<file path="config.mk">
export PLATFORM = ihp-sg13g2
export DESIGN_NAME = span_margin_sequencer
export DESIGN_NICKNAME = d
export VERILOG_FILES = /design/src/rtl/span_cme_pkg.sv /design/src/rtl/phase_timer.sv /design/src/rtl/span_margin_sequencer.sv
export SDC_FILE = /design/constraint.sdc
export NUM_CORES = 1
export LEC_CHECK = 0
export ABC_AREA = 1
export ABC_CLOCK_PERIOD_IN_PS = 3800
export BUFFER_PORTS_ARGS = -buffer_cell sg13g2_buf_2
export CORE_AREA = 20 20 123 126
export CTS_CLUSTER_DIAMETER = 60
export DETAILED_ROUTE_END_ITERATION = 6
export DIE_AREA = 0 0 143 146
export HOLD_SLACK_MARGIN = 0.03
export PLACE_DENSITY_LB_ADDON = 0.08
export SLEW_MARGIN = 25
export SYNTH_ARGS = -nofsm -noshare
export SYNTH_HDL_FRONTEND = slang
export SYNTH_SLANG_ARGS = --single-unit
</file>
<file path="constraint.sdc">
create_clock -name clk -period 3.8 [get_ports clk]
set_clock_uncertainty 0.2 [all_clocks]
set_input_delay 0.38 -clock clk [delete_from_list [all_inputs] [get_ports clk]]
set_output_delay 0.38 -clock clk [all_outputs]
set_load 0.02 [all_outputs]
</file>
<file path="src/rtl/span_cme_pkg.sv">
// Shared types and constants for the SPAN initial-margin sequencer.
package span_cme_pkg;

    localparam int unsigned MARGIN_W_DEFAULT = 16;

    typedef enum logic [2:0] {
        ST_IDLE,
        ST_SCAN_REQ,
        ST_SCAN_WAIT,
        ST_IMS_REQ,
        ST_IMS_WAIT,
        ST_SUM,
        ST_DONE
    } seq_state_t;

    localparam logic [1:0] ERR_NONE = 2'b00;
    localparam logic [1:0] ERR_SCAN = 2'b01;
    localparam logic [1:0] ERR_IMS  = 2'b10;

endpackage

</file>
<file path="src/rtl/phase_timer.sv">
// Wait-phase cycle counter with terminal-count detect, shared by both engine phases.
module phase_timer #(
    parameter int unsigned TIMEOUT_CYCLES = 255
) (
    input  logic clk,
    input  logic rst_n,
    input  logic clear,
    input  logic enable,
    output logic expired_c
);

    localparam int unsigned CNT_W = $clog2(TIMEOUT_CYCLES + 1);

    logic [CNT_W-1:0] count;

    always_ff @(posedge clk or negedge rst_n) begin
        if (!rst_n) begin
            count <= '0;
        end else if (clear) begin
            count <= '0;
        end else if (enable && !expired_c) begin
            count <= count + CNT_W'(1);
        end
    end

    assign expired_c = (count == CNT_W'(TIMEOUT_CYCLES));

endmodule

</file>
<file path="src/rtl/span_margin_sequencer.sv">
// Sequences scan-risk then inter-month engines and forms saturated initial margin.
module span_margin_sequencer
    import span_cme_pkg::*;
#(
    parameter int unsigned TIMEOUT_CYCLES = 255,
    parameter int unsigned MARGIN_W       = MARGIN_W_DEFAULT
) (
    input  logic                clk,
    input  logic                reset,
    input  logic                start,
    input  logic                abort,
    input  logic                ims_enable,
    output logic                scan_start,
    input  logic                scan_done,
    input  logic [MARGIN_W-1:0] scan_result,
    output logic                ims_start,
    input  logic                ims_done,
    input  logic [MARGIN_W-1:0] ims_result,
    output logic                busy,
    output logic                done,
    output logic [MARGIN_W-1:0] margin,
    output logic                margin_valid,
    output logic                ovf,
    output logic                error,
    output logic [1:0]          err_code
);

    seq_state_t          state;
    seq_state_t          state_next;
    logic                ims_en_q;
    logic [MARGIN_W-1:0] scan_q;
    logic [MARGIN_W-1:0] tsc_q;
    logic                timer_clear;
    logic                timer_enable;
    logic                timeout;
    logic [MARGIN_W:0]   sum_c;
    logic                accept;
    logic                aborting;

    phase_timer #(
        .TIMEOUT_CYCLES(TIMEOUT_CYCLES)
    ) u_phase_timer (
        .clk      (clk),
        .rst_n    (reset),
        .clear    (timer_clear),
        .enable   (timer_enable),
        .expired_c(timeout)
    );

    always_ff @(posedge clk or negedge reset) begin
        if (!reset) begin
            state <= ST_IDLE;
        end else begin
            state <= state_next;
        end
    end

    always_comb begin
        state_next   = state;
        timer_clear  = 1'b0;
        timer_enable = 1'b0;
        case (state)
            ST_IDLE: begin
                if (start && !abort) state_next = ST_SCAN_REQ;
            end
            ST_SCAN_REQ: begin
                timer_clear = 1'b1;
                state_next  = ST_SCAN_WAIT;
            end
            ST_SCAN_WAIT: begin
                if (scan_done)    state_next = ims_en_q ? ST_IMS_REQ : ST_SUM;
                else if (timeout) state_next = ST_DONE;
                else              timer_enable = 1'b1;
            end
            ST_IMS_REQ: begin
                timer_clear = 1'b1;
                state_next  = ST_IMS_WAIT;
            end
            ST_IMS_WAIT: begin
                if (ims_done)     state_next = ST_SUM;
                else if (timeout) state_next = ST_DONE;
                else              timer_enable = 1'b1;
            end
            ST_SUM:  state_next = ST_DONE;
            ST_DONE: state_next = ST_IDLE;
            default: state_next = ST_IDLE;
        endcase
        // abort wins over any engine completion in the same cycle
        if (abort && (state != ST_IDLE)) state_next = ST_IDLE;
    end

    assign accept   = (state == ST_IDLE) && (state_next == ST_SCAN_REQ);
    assign aborting = abort && (state != ST_IDLE);
    assign sum_c    = {1'b0, scan_q} + {1'b0, tsc_q};

    // Output strobes are registered from next-state so they coincide with the state.
    always_ff @(posedge clk or negedge reset) begin
        if (!reset) begin
            scan_start   <= 1'b0;
            ims_start    <= 1'b0;
            busy         <= 1'b0;
            done         <= 1'b0;
            ims_en_q     <= 1'b0;
            scan_q       <= '0;
            tsc_q        <= '0;
            margin       <= '0;
            margin_valid <= 1'b0;
            ovf          <= 1'b0;
            error        <= 1'b0;
            err_code     <= ERR_NONE;
        end else begin
            scan_start <= (state_next == ST_SCAN_REQ);
            ims_start  <= (state_next == ST_IMS_REQ);
            busy       <= (state_next != ST_IDLE);
            done       <= (state_next == ST_DONE);

            if (accept) begin
                ims_en_q     <= ims_enable;
                tsc_q        <= '0;
                margin_valid <= 1'b0;
                ovf          <= 1'b0;
                error        <= 1'b0;
                err_code     <= ERR_NONE;
            end

            if (aborting) begin
                margin_valid <= 1'b0;
            end else begin
                case (state)
                    ST_SCAN_WAIT: begin
                        if (scan_done) begin
                            scan_q <= scan_result;
                        end else if (timeout) begin
                            error    <= 1'b1;
                            err_code <= ERR_SCAN;
                        end
                    end
                    ST_IMS_WAIT: begin
                        if (ims_done) begin
                            tsc_q <= ims_result;
                        end else if (timeout) begin
                            error    <= 1'b1;
                            err_code <= ERR_IMS;
                        end
                    end
                    ST_SUM: begin
                        margin       <= sum_c[MARGIN_W] ? '1 : sum_c[MARGIN_W-1:0];
                        ovf          <= sum_c[MARGIN_W];
                        margin_valid <= 1'b1;
                    end
                    default: ;
                endcase
            end
        end
    end

endmodule
</file>
==> impl_metrics.csv, run 1 <==
group,metric,value,unit
floorplanning,initial_core_util,59.9,%
clocking,root_buffer,"buf_4",
critical_path,path_cells,"nand2_2, o21ai_1, nand2_1, nand2_2, nand2_2, nand2_2, nand2_2, nand2_2, nand3_1, nand2_2, nand3_1, nand2_2, nand2_2, nand2_2, nand2_2, nand2_2, a21oi_2, buf_1, buf_1, a21oi_1",
sta,finalCritPeriodShare,56.3,%
sta,setup_slack,1.66,ns
synthesis,ys_ff_latch,69,
synthesis,synth_cells,391,
detailed_routing,dr_total_vias,2951,
global_routing,grt_pass1_wl,18500,um
critical_path,cpPeakStageDelay,0.21,ns
critical_path,crit_arrival,2.14,ns
synthesis,synth.distinct_cells,27,
placement,placed_area,6930,sq um
synthesis,synth_area,6280,sq um
detailed_routing,routedWlPerCell,22.4,um
clocking,clock_path_buffers,2,
sta,slew_violations,0,
clocking,htree_levels,4,
sta,tns,0,ns
floorplanning,die_area,20900,sq um
detailed_routing,wirelength,11700,um
synthesis,yosys_warnings,1,
global_routing,grt_pass1_vias,3022,
placement,place_hpwl,8760,um
synthesis,synth_ff_type,"dfrbpq_1",
critical_path,cp_slowest_cell,"dfrbpq_1",
power_and_ir_drop,powerDensity,334,nW/um^2
floorplanning,rows,27,
critical_path,reg2reg_depth,20,
synthesis,synthTopCellsByArea,"dfrbpq_1, nand2_1, nor2_1, inv_1, mux2_1",
floorplanning,dieWidth,143,um
floorplanning,taps,0,
detailed_routing,route.detailed.drc,0,
critical_path,worst_setup_path_end_kind,"flop",
critical_path,r2r-start,"scan_q[0]$_DFFE_PN0P_",
sta,worst_pin_slew,0.452,ns
synthesis,synth.avg_cell_area,16.1,sq um
synthesis,syn-num-nets,430,
clocking,cts_tree,"done",
critical_path,reg2reg_setup_slack,1.66,ns
clocking,cts_buffers,17,
sta,rsz0062_at_grt,"false",
final_layout,drive_gt1_share,20.2,%
sta,finalCriticalPeriod,2.14,ns
floorplanning,die_h,146,um
clocking,clock_latency,0.33,ns
synthesis,synth_common_cells,"dfrbpq_1, nand2_1, inv_1",
detailed_routing,vias_per_cell,5.63,
floorplanning,io_pins,64,
final_layout,utilization,74.8,%
final_layout,syn2layout_area_growth,24.8,%
detailed_routing,ant_nets,0,
run_status,failed_checks,"fanout limit",
detailed_routing,drtPass1Iterations,4,
global_routing,antenna_found_initial,0,
clocking,cts.sinks,69,
power_and_ir_drop,p_total,2.62,mW
sta,drv_fanout,1,
min_path,hp-class,"in2reg",
global_routing,grt_usage,7.86,%
sta,fmax,0.468,GHz
final_layout,nets,554,
floorplanning,core_area,10500,sq um
synthesis,yosysSeqAreaShare,53.8,%
clocking,path_clk_slew,0.03,ns
synthesis,synth_top_area_cell,"dfrbpq_1",
synthesis,synth_top_area_share,53.8,%
sta,setup_viol,0,
critical_path,crit_fanout,8,
detailed_routing,drtIter0Drc,144,
run,drv_cap,0,
critical_path,setup.worst_path.start_class,"flop",
critical_path,crit_path_start,"scan_q[0]$_DFFE_PN0P_",
final_layout,diodes,0,
critical_path,regToRegEndpoint,"margin[2]$_DFFE_PN0P_",
sta,slew_headroom,82.0,%
power_and_ir_drop,ir_drop,0.00807,V
critical_path,path_common_cell,"nand2_2",
placement,portBuffers,63,
placement,preCtsSetupSlack,1.66,ns
critical_path,cp.required,3.81,ns
synthesis,synth_most_common_cell,"dfrbpq_1",
power_and_ir_drop,cellLeakagePower,218,nW
critical_path,critPathKind,"reg2reg",
clocking,cts_setup_buffers,0,
global_routing,gr-total-overflow,0,
placement,gp_congestion,0.514,
sta,hold_violations,0,
run_status,status,"complete, but fails checks",
final_layout,design_area,7840,sq um
global_routing,grt_max_degree,17,
critical_path,crit_end,"margin[2]$_DFFE_PN0P_",
flip-flops by register name, summed over array words and instances, names as in the netlist:
name and count:
scan_q 16, u_phase_timer.count 8, busy 1, state 3, done 1, margin 16, ims_en_q 1, ims_start 1
tsc_q 16, error 1, err_code 2, ovf 1, scan_start 1, margin_valid 1
power by group:
part | switching [mW] | internal, mW
clock network | 0.201 | 0.325
logic | 0.372 | 0.296
registers | 0.107 | 1.32
worst max-delay path: cells and delay by family, from the launching register on:
kind | cells | cell delay [ns]
compound gates | 3 | 0.34
buf+inv | 2 | 0.35
flops | 1 | 0.21
simple gates | 15 | 0.91
worst min-delay path by stage:
stage | startpoint | end | slack, ns | depth (start not counted)
floorplan | u_phase_timer.count[7]$_DFFE_PN0P_ | u_phase_timer.count[7]$_DFFE_PN0P_ | 0.07 | 2
CTS | scan_result[10] | scan_q[10]$_DFFE_PN0P_ | 0.03 | 2
detailed placement | margin[1]$_DFFE_PN0P_ | margin[1]$_DFFE_PN0P_ | 0.09 | 2
global route | ims_result[0] | tsc_q[0]$_DFF_PN0_ | 0.03 | 3
global placement | u_phase_timer.count[7]$_DFFE_PN0P_ | u_phase_timer.count[7]$_DFFE_PN0P_ | 0.09 | 2
finish | ims_result[3] | tsc_q[3]$_DFF_PN0_ | 0.04 | 3
metrics by stage:
stage,hold slack (ns),instances
2_1_floorplan,0.0747,391
3_3_place_gp,0.0852,468
3_5_place_dp,0.0938,468
4_1_cts,0.0315,515
5_1_grt,0.0310,524
6_report,0.0359,524
kinds of logic (layout without fill, tap and decap cells):
logic type | count (synthesis) | after routing | synth area share (%)
mux | 15 | 15 | 4.36
compound gates | 55 | 55 | 8.93
flops | 69 | 69 | 53.8
buf+inv | 60 | 193 | 5.86
simple gates | 177 | 177 | 23.6
xor+xnor | 15 | 15 | 3.47
metal layers:
| layer | share of wire [%] | routed length, um | vias to the layer above | global-route usage, % |
|---|---|---|---|---|
| Metal1 | - | - | 1570 | - |
| Metal2 | 55 | 6500 | 1321 | 20.2 |
| Metal3 | 41 | 4800 | 60 | 11.9 |
| Metal4 | 3.7 | 432 | 0 | 0.175 |
| Metal5 | 0 | 0 | - | 0 |
what timing repair did:
item,4_1_cts,5_1_grt
hold buffers,19,9
gates resized for setup,0,0
endpoints found under the hold margin,20,9
placed cells by master, fill, tap and decap left out, types with 2 or more instances in the layout:
master and n:
dfrbpq_1 69, buf_2 63, inv_1 61, nand2_1 51, nor2_1 43, dlygate4sd3_1 28
nand3_1 27, buf_1 24, o21ai_1 22, a21oi_1 21, buf_8 16, nor3_1 14
mux2_1 14, nand2_2 12, a21oi_2 10, nor2b_1 9, xnor2_1 9, nand2b_1 7
xor2_1 6, or2_1 6, and3_1 2, a21o_1 2, nor2_2 2
layout make-up:
| class | instances | area, sq um |
|---|---|---|
| sequential | 69 | 3380 |
| multi-input combinational | 262 | 2530 |
| fill | 482 | 2640 |
| inverter | 50 | 272 |
| clock inverter | 11 | 59.9 |
| clock buffer | 17 | 392 |
| timing repair buffer | 115 | 1200 |
(Power assumes the default switching activity.)
==> inputs of run 2 (changes only) <==
- ABC_CLOCK_PERIOD_IN_PS: 3800 -> 1800
- CORE_AREA: 20 20 123 126 -> 20 20 132 135
- DIE_AREA: 0 0 143 146 -> 0 0 152 155
- clock period: 3.8 -> 1.8 ns (I/O delays scaled with it)
==> run 2 against run 1 <==
The run still ends with fanout limit unresolved. Die area rose by 13%. Worst hold slack improved by 0.065 ns. Sequential power rose by 110%. Global-route usage fell by 0.66 points. Flip-flop and latch count did not move. Utilization fell by 7.2 points. Fmax rose by 21%. Clock-buffer cell count did not move. Non-clock buffer count rose by 33. Final cell count rose by 6.3%. Via count rose by 0.64%. Total power rose by 110%. Critical endpoint is now margin[1]$_DFFE_PN0P_. Largest cell class unchanged. Largest power group unchanged. Highest routed layer unchanged.
==> impl_metrics.csv, run 2 (same netlist as run 1, synthesis figures left out) <==
group,metric,value,unit
min_path,hp-class,"reg2reg",
detailed_routing,wirelength,11900,um
critical_path,crit_end,"margin[1]$_DFFE_PN0P_",
placement,gp_congestion,0.511,
final_layout,multi_input_area,2570,sq um
floorplanning,taps,0,
final_layout,diodes,0,
sta,slew_headroom,86.4,%
global_routing,grt_usage,7.20,%
global_routing,grt_max_degree,17,
floorplanning,dieWidth,152,um
critical_path,crit_arrival,1.78,ns
final_layout,final-seq-area,3390,sq um
detailed_routing,vias_per_cell,5.33,
sta,setup_viol,0,
sta,tns,0,ns
sta,slew_violations,0,
floorplanning,die_h,155,um
global_routing,gr-total-overflow,0,
placement,place_hpwl,9120,um
final_layout,fin_cells,557,
detailed_routing,drtIter0Drc,119,
global_routing,antenna_found_initial,0,
clocking,cts.sinks,69,
detailed_routing,routedWlPerCell,21.4,um
clocking,path_clk_slew,0.03,ns
power_and_ir_drop,powerDensity,678,nW/um^2
run_status,status,"complete, but fails checks",
sta,hold_violations,0,
floorplanning,core_area,12300,sq um
detailed_routing,drtPass1Iterations,4,
power_and_ir_drop,p_total,5.61,mW
critical_path,setup.worst_path.start_class,"flop",
sta,setup_slack,0.0288,ns
power_and_ir_drop,cellLeakagePower,310,nW
final_layout,nFillCells,596,
floorplanning,rows,29,
sta,drv_fanout,1,
placement,portBuffers,63,
run_status,failed_checks,"fanout limit",
placement,numPlacedInstances,480,
floorplanning,initial_core_util,51.2,%
critical_path,reg2reg_setup_slack,0.03,ns
critical_path,r2r-start,"scan_q[0]$_DFFE_PN0P_",
final_layout,syn2layout_area_growth,31.8,%
sta,finalCriticalPeriod,1.77,ns
clocking,cts_tree,"done",
sta,fmax,0.565,GHz
run,drv_cap,0,
critical_path,regToRegEndpoint,"margin[1]$_DFFE_PN0P_",
detailed_routing,dr_total_vias,2970,
final_layout,mostFrequentLayoutCells,"dfrbpq_1, buf_2, inv_1",
sta,finalCritPeriodShare,98.4,%
clocking,clock_path_buffers,2,
placement,preCtsSetupSlack,0.00354,ns
critical_path,critPathKind,"reg2reg",
global_routing,grt_pass1_vias,3175,
critical_path,crit_fanout,8,
final_layout,drive_gt1_share,22.4,%
critical_path,cp.required,1.81,ns
detailed_routing,ant_nets,0,
final_layout,nets,587,
floorplanning,io_pins,64,
sta,worst_pin_slew,0.341,ns
detailed_routing,route.detailed.drc,0,
power_and_ir_drop,ir_drop,0.00764,V
clocking,cts_buffers,17,
sta,rsz0062_at_grt,"true",
critical_path,reg2reg_depth,19,
critical_path,crit_path_start,"scan_q[0]$_DFFE_PN0P_",
global_routing,grt_pass1_wl,19100,um
final_layout,reg.largest.list,"margin: 16 flops, scan_q: 16 flops, tsc_q: 16 flops",
clocking,clock_latency,0.33,ns
clocking,root_buffer,"buf_4",
critical_path,worst_setup_path_end_kind,"flop",
floorplanning,die_area,23600,sq um
clocking,htree_levels,4,
run 2: per-stage QoR:
step / hold WS, ns / util [%] / instance area, sq um
after global placement: 0.0894 / 57.4 / 7040
after CTS: 0.105 / 66.6 / 8170
after floorplan: 0.0747 / - / 6280
after detailed placement: 0.0930 / 57.4 / 7040
final: 0.101 / 67.5 / 8280
after global routing: 0.115 / 67.5 / 8280
run 2: what timing repair did:
item                                    CTS  global route
pin swaps                                 2             1
cloned                                    0             0
endpoints found under the setup margin    9            19
hold buffers                             40             0
setup buffers                             2             7
endpoints found under the hold margin    46             0
resized for setup                         3            14
run 2: layout make-up:
cell class / instances / share of cell area [%]
Timing Repair Buffer: 148 / 19.3
Clock inverter: 11 / 0.723
Multi-Input combinational cell: 262 / 31.1
Sequential cell: 69 / 40.9
Clock buffer: 17 / 4.73
Inverter: 50 / 3.29
run 2: metal layers:
layer / track usage [%] / vias up / wire length, um
Metal1: - / 1638 / -
Metal2: 18.7 / 1299 / 6590
Metal3: 11.1 / 33 / 5130
Metal4: 0 / 0 / 188
Metal5: 0 / - / 0
run 2: worst max-delay path, stage by stage (launching register included):
cell and delay [ns]:
dfrbpq_2 0.19, nand2_2 0.06, o21ai_1 0.11, nand2_1 0.08, nand2_2 0.04, nand2_2 0.05, nand2_2 0.05, nand2_2 0.05
nand2_2 0.04, nand3_1 0.10, nand2_2 0.05, nand3_1 0.08, nand2_2 0.05, nand2_2 0.05, nand2_2 0.04, nand2_2 0.05
nand2_2 0.04, a21oi_2 0.11, buf_8 0.12, a21oi_1 0.06
run 2: worst min path at each step:
| stage | startpoint | endpoint | slack (ns) | cells after the start |
|---|---|---|---|---|
| 2_1_floorplan | u_phase_timer.count[7]$_DFFE_PN0P_ | u_phase_timer.count[7]$_DFFE_PN0P_ | 0.07 | 2 |
| 3_5_place_dp | margin[3]$_DFFE_PN0P_ | margin[3]$_DFFE_PN0P_ | 0.09 | 2 |
| 3_3_place_gp | u_phase_timer.count[7]$_DFFE_PN0P_ | u_phase_timer.count[7]$_DFFE_PN0P_ | 0.09 | 2 |
| 4_1_cts | u_phase_timer.count[7]$_DFFE_PN0P_ | u_phase_timer.count[7]$_DFFE_PN0P_ | 0.11 | 2 |
| 6_report | u_phase_timer.count[7]$_DFFE_PN0P_ | u_phase_timer.count[7]$_DFFE_PN0P_ | 0.10 | 2 |
| 5_1_grt | u_phase_timer.count[7]$_DFFE_PN0P_ | u_phase_timer.count[7]$_DFFE_PN0P_ | 0.12 | 2 |
run 2: power breakdown:
group | switching, mW | internal (mW) | total, mW
clock network | 0.439 | 0.688 | 1.13
logic | 0.809 | 0.678 | 1.49
registers | 0.213 | 2.79 | 3.00
==> inputs of run 3 (changes only) <==
- CAP_MARGIN: default -> 10
- CORE_AREA: 20 20 132 135 -> 20 20 136 139
- DIE_AREA: 0 0 152 155 -> 0 0 156 159
- SYNTH_HIERARCHICAL: default -> 1
==> run 3 against run 2 <==
Sequential share of layout area fell by 4.7 points. The flow finishes with violations (fanout limit, setup timing). Highest routed layer unchanged. Largest cell class unchanged. Largest power group unchanged. Synthesized cell count rose by 17%. Register-to-register slack got worse by 0.36 ns.
==> impl_metrics.csv, run 3 <==
group,metric,value,unit
global_routing,gr-total-overflow,0,
power_and_ir_drop,p_total,6.36,mW
global_routing,grt_usage,7.97,%
power_and_ir_drop,ir_drop,0.0139,V
critical_path,critPathKind,"reg2reg",
critical_path,crit_path_start,"scan_q[1]$_DFFE_PN0P_",
min_path,whs_endpoint,"margin[6]$_DFFE_PN0P_",
sta,drv_fanout,1,
sta,fmax,0.470,GHz
floorplanning,dieWidth,156,um
sta,slew_violations,0,
synthesis,synth.distinct_cells,25,
detailed_routing,dr_total_vias,3714,
critical_path,cp.required,1.82,ns
run,drv_cap,0,
synthesis,synth.avg_cell_area,14.6,sq um
global_routing,grt_max_degree,17,
clocking,root_buffer,"buf_4",
global_routing,grt_pass1_wl,22800,um
sta,hold_violations,0,
min_path,hold_depth,2,
clocking,cts.sinks,69,
final_layout,nets,741,
synthesis,synth_area,6680,sq um
run_status,status,"complete, but fails checks",
clocking,cts_buffers,17,
sta,setup_slack,-0.329,ns
power_and_ir_drop,cellLeakagePower,305,nW
detailed_routing,route.detailed.drc,0,
critical_path,r2r-start,"scan_q[1]$_DFFE_PN0P_",
final_layout,reg.largest.list,"margin: 16 flops, scan_q: 16 flops, tsc_q: 16 flops",
sta,finalCriticalPeriod,2.13,ns
synthesis,yosysSeqAreaShare,50.6,%
final_layout,layout_commonest_cell,"buf_1",
placement,gp_congestion,0.501,
floorplanning,die_h,159,um
clocking,cts_tree,"done",
global_routing,grt_pass1_vias,3795,
final_layout,nFillCells,606,
floorplanning,die_area,24800,sq um
critical_path,reg2reg_depth,24,
synthesis,synth_ff_type,"dfrbpq_1",
floorplanning,rows,30,
global_routing,grtUsagemetal4,0.362,%
sta,slew_headroom,86.5,%
clocking,path_clk_slew,0.03,ns
detailed_routing,wirelength,14300,um
synthesis,synth_common_cells,"nand2_1, dfrbpq_1, inv_1",
detailed_routing,vias_per_cell,5.22,
floorplanning,taps,0,
final_layout,diodes,0,
sta,finalCritPeriodShare,118,%
final_layout,utilization,71.4,%
synthesis,syn-num-nets,497,
detailed_routing,routedWlPerCell,20.1,um
global_routing,grt_busiest_layer,"Metal2",
placement,portBuffers,63,
floorplanning,initial_core_util,50.9,%
clocking,clock_latency,0.33,ns
global_routing,antenna_found_initial,0,
floorplanning,core_area,13100,sq um
sta,rsz0062_at_grt,"true",
critical_path,setup.worst_path.start_class,"flop",
floorplanning,io_pins,64,
sta,tns,-5.27,ns
synthesis,synth_top_area_share,50.6,%
placement,numPlacedInstances,568,
final_layout,mostFrequentLayoutCells,"buf_1, nand2_1, inv_1",
detailed_routing,drtPass1Iterations,4,
min_path,hp-class,"reg2reg",
critical_path,crit_fanout,8,
clocking,htree_levels,4,
global_routing,metal2_usage,21.2,%
synthesis,synth_top_area_cell,"dfrbpq_1",
min_path,hp-start,"margin[6]$_DFFE_PN0P_",
placement,place_hpwl,9560,um
synthesis,yosys_warnings,4,
clocking,clock_path_buffers,2,
critical_path,crit_arrival,2.15,ns
critical_path,regToRegEndpoint,"margin[2]$_DFFE_PN0P_",
final_layout,syn2layout_area_growth,40.3,%
final_layout,fin_cells,711,
global_routing,grtUsagemetal3,11.4,%
sta,setup_viol,17,
sta,fin_hold_ws,0.0904,ns
sta,worst_pin_slew,0.339,ns
detailed_routing,ant_nets,0,
run_status,failed_checks,"fanout limit, setup timing",
critical_path,worst_setup_path_end_kind,"flop",
final_layout,drive_gt1_share,20.0,%
detailed_routing,drtIter0Drc,265,
power_and_ir_drop,powerDensity,679,nW/um^2
synthesis,synth_most_common_cell,"nand2_1",
critical_path,reg2reg_setup_slack,-0.33,ns
synthesis,ys_ff_latch,69,
synthesis,synth_cells,458,
synthesis,synthTopCellsByArea,"dfrbpq_1, nand2_1, inv_1, nand3_1, nand2_2",
run 3: layout make-up:
cell class	instances	area, sq um	share of cell area [%]
Clock buffer	17	392	4.18
Clock inverter	11	59.9	0.639
Inverter	69	376	4.01
Multi-Input combinational cell	308	2880	30.8
Sequential cell	69	3390	36.2
Timing Repair Buffer	237	2270	24.2
run 3: worst max-delay path by stage:
stage | end | slack (ns) | cells past startpoint
floorplan | margin[13]$_DFFE_PN0P_ | -0.11 | 23
global placement | margin[3]$_DFFE_PN0P_ | -0.09 | 23
detailed placement | margin[1]$_DFFE_PN0P_ | -0.14 | 23
CTS | margin[0]$_DFFE_PN0P_ | -0.13 | 23
global route | margin[2]$_DFFE_PN0P_ | -0.58 | 24
finish | margin[2]$_DFFE_PN0P_ | -0.33 | 24
run 3: report_power, final:
part           total, mW  switching (mW)  internal, mW
clock network       1.13           0.443         0.687
logic               2.23            1.16          1.07
registers           3.00           0.205          2.80
run 3: critical path, cell delays in order (launching register included):
cell      delay, ns
dfrbpq_2       0.20
nor2_2         0.04
o21ai_1        0.13
buf_1          0.11
nand2_2        0.05
nand2_2        0.05
nand2_2        0.05
nand2_2        0.04
nand2_2        0.05
nand2_2        0.03
nand3_1        0.10
nand2_2        0.06
nand3_1        0.12
nand2_2        0.06
nand3_1        0.10
nand2_2        0.06
nand3_1        0.08
nand2_2        0.05
nand2_2        0.05
nand2_2        0.03
nand2_2        0.09
buf_8          0.12
nand2_2        0.04
nand2_2        0.05
nand2_1        0.03
run 3: per-layer routing:
metal / vias to the layer above / routed length [um]
Metal1: 1983 / -
Metal2: 1621 / 8010
Metal3: 110 / 5770
Metal4: 0 / 517
Metal5: - / 0
run 3: repair_timing:
item,CTS,global route
hold buffers,42,0
setup buffers,66,11
pin swaps,1,8
resized for setup,2,29
endpoints found under the hold margin,44,0
setup endpoints to repair,17,19
run 3: kinds of logic (layout without fill, tap and decap cells):
kind of cell | after synthesis | after routing | synth area share (%)
XOR/XNOR | 19 | 19 | 4.13
multiplexers | 11 | 11 | 3.02
AO/OA/AOI/OAI | 46 | 46 | 6.39
flip-flops | 69 | 69 | 50.6
buffers and inverters | 81 | 334 | 7.53
AND/OR/NAND/NOR | 232 | 232 | 28.3
run 3: through the flow:
stage                     setup slack [ns]  area [sq um]
final                               -0.329          9370
after CTS                           -0.131          9190
after global placement             -0.0893          7570
after detailed placement            -0.138          7570
after floorplan                     -0.110          6680
after global routing                -0.578          9370
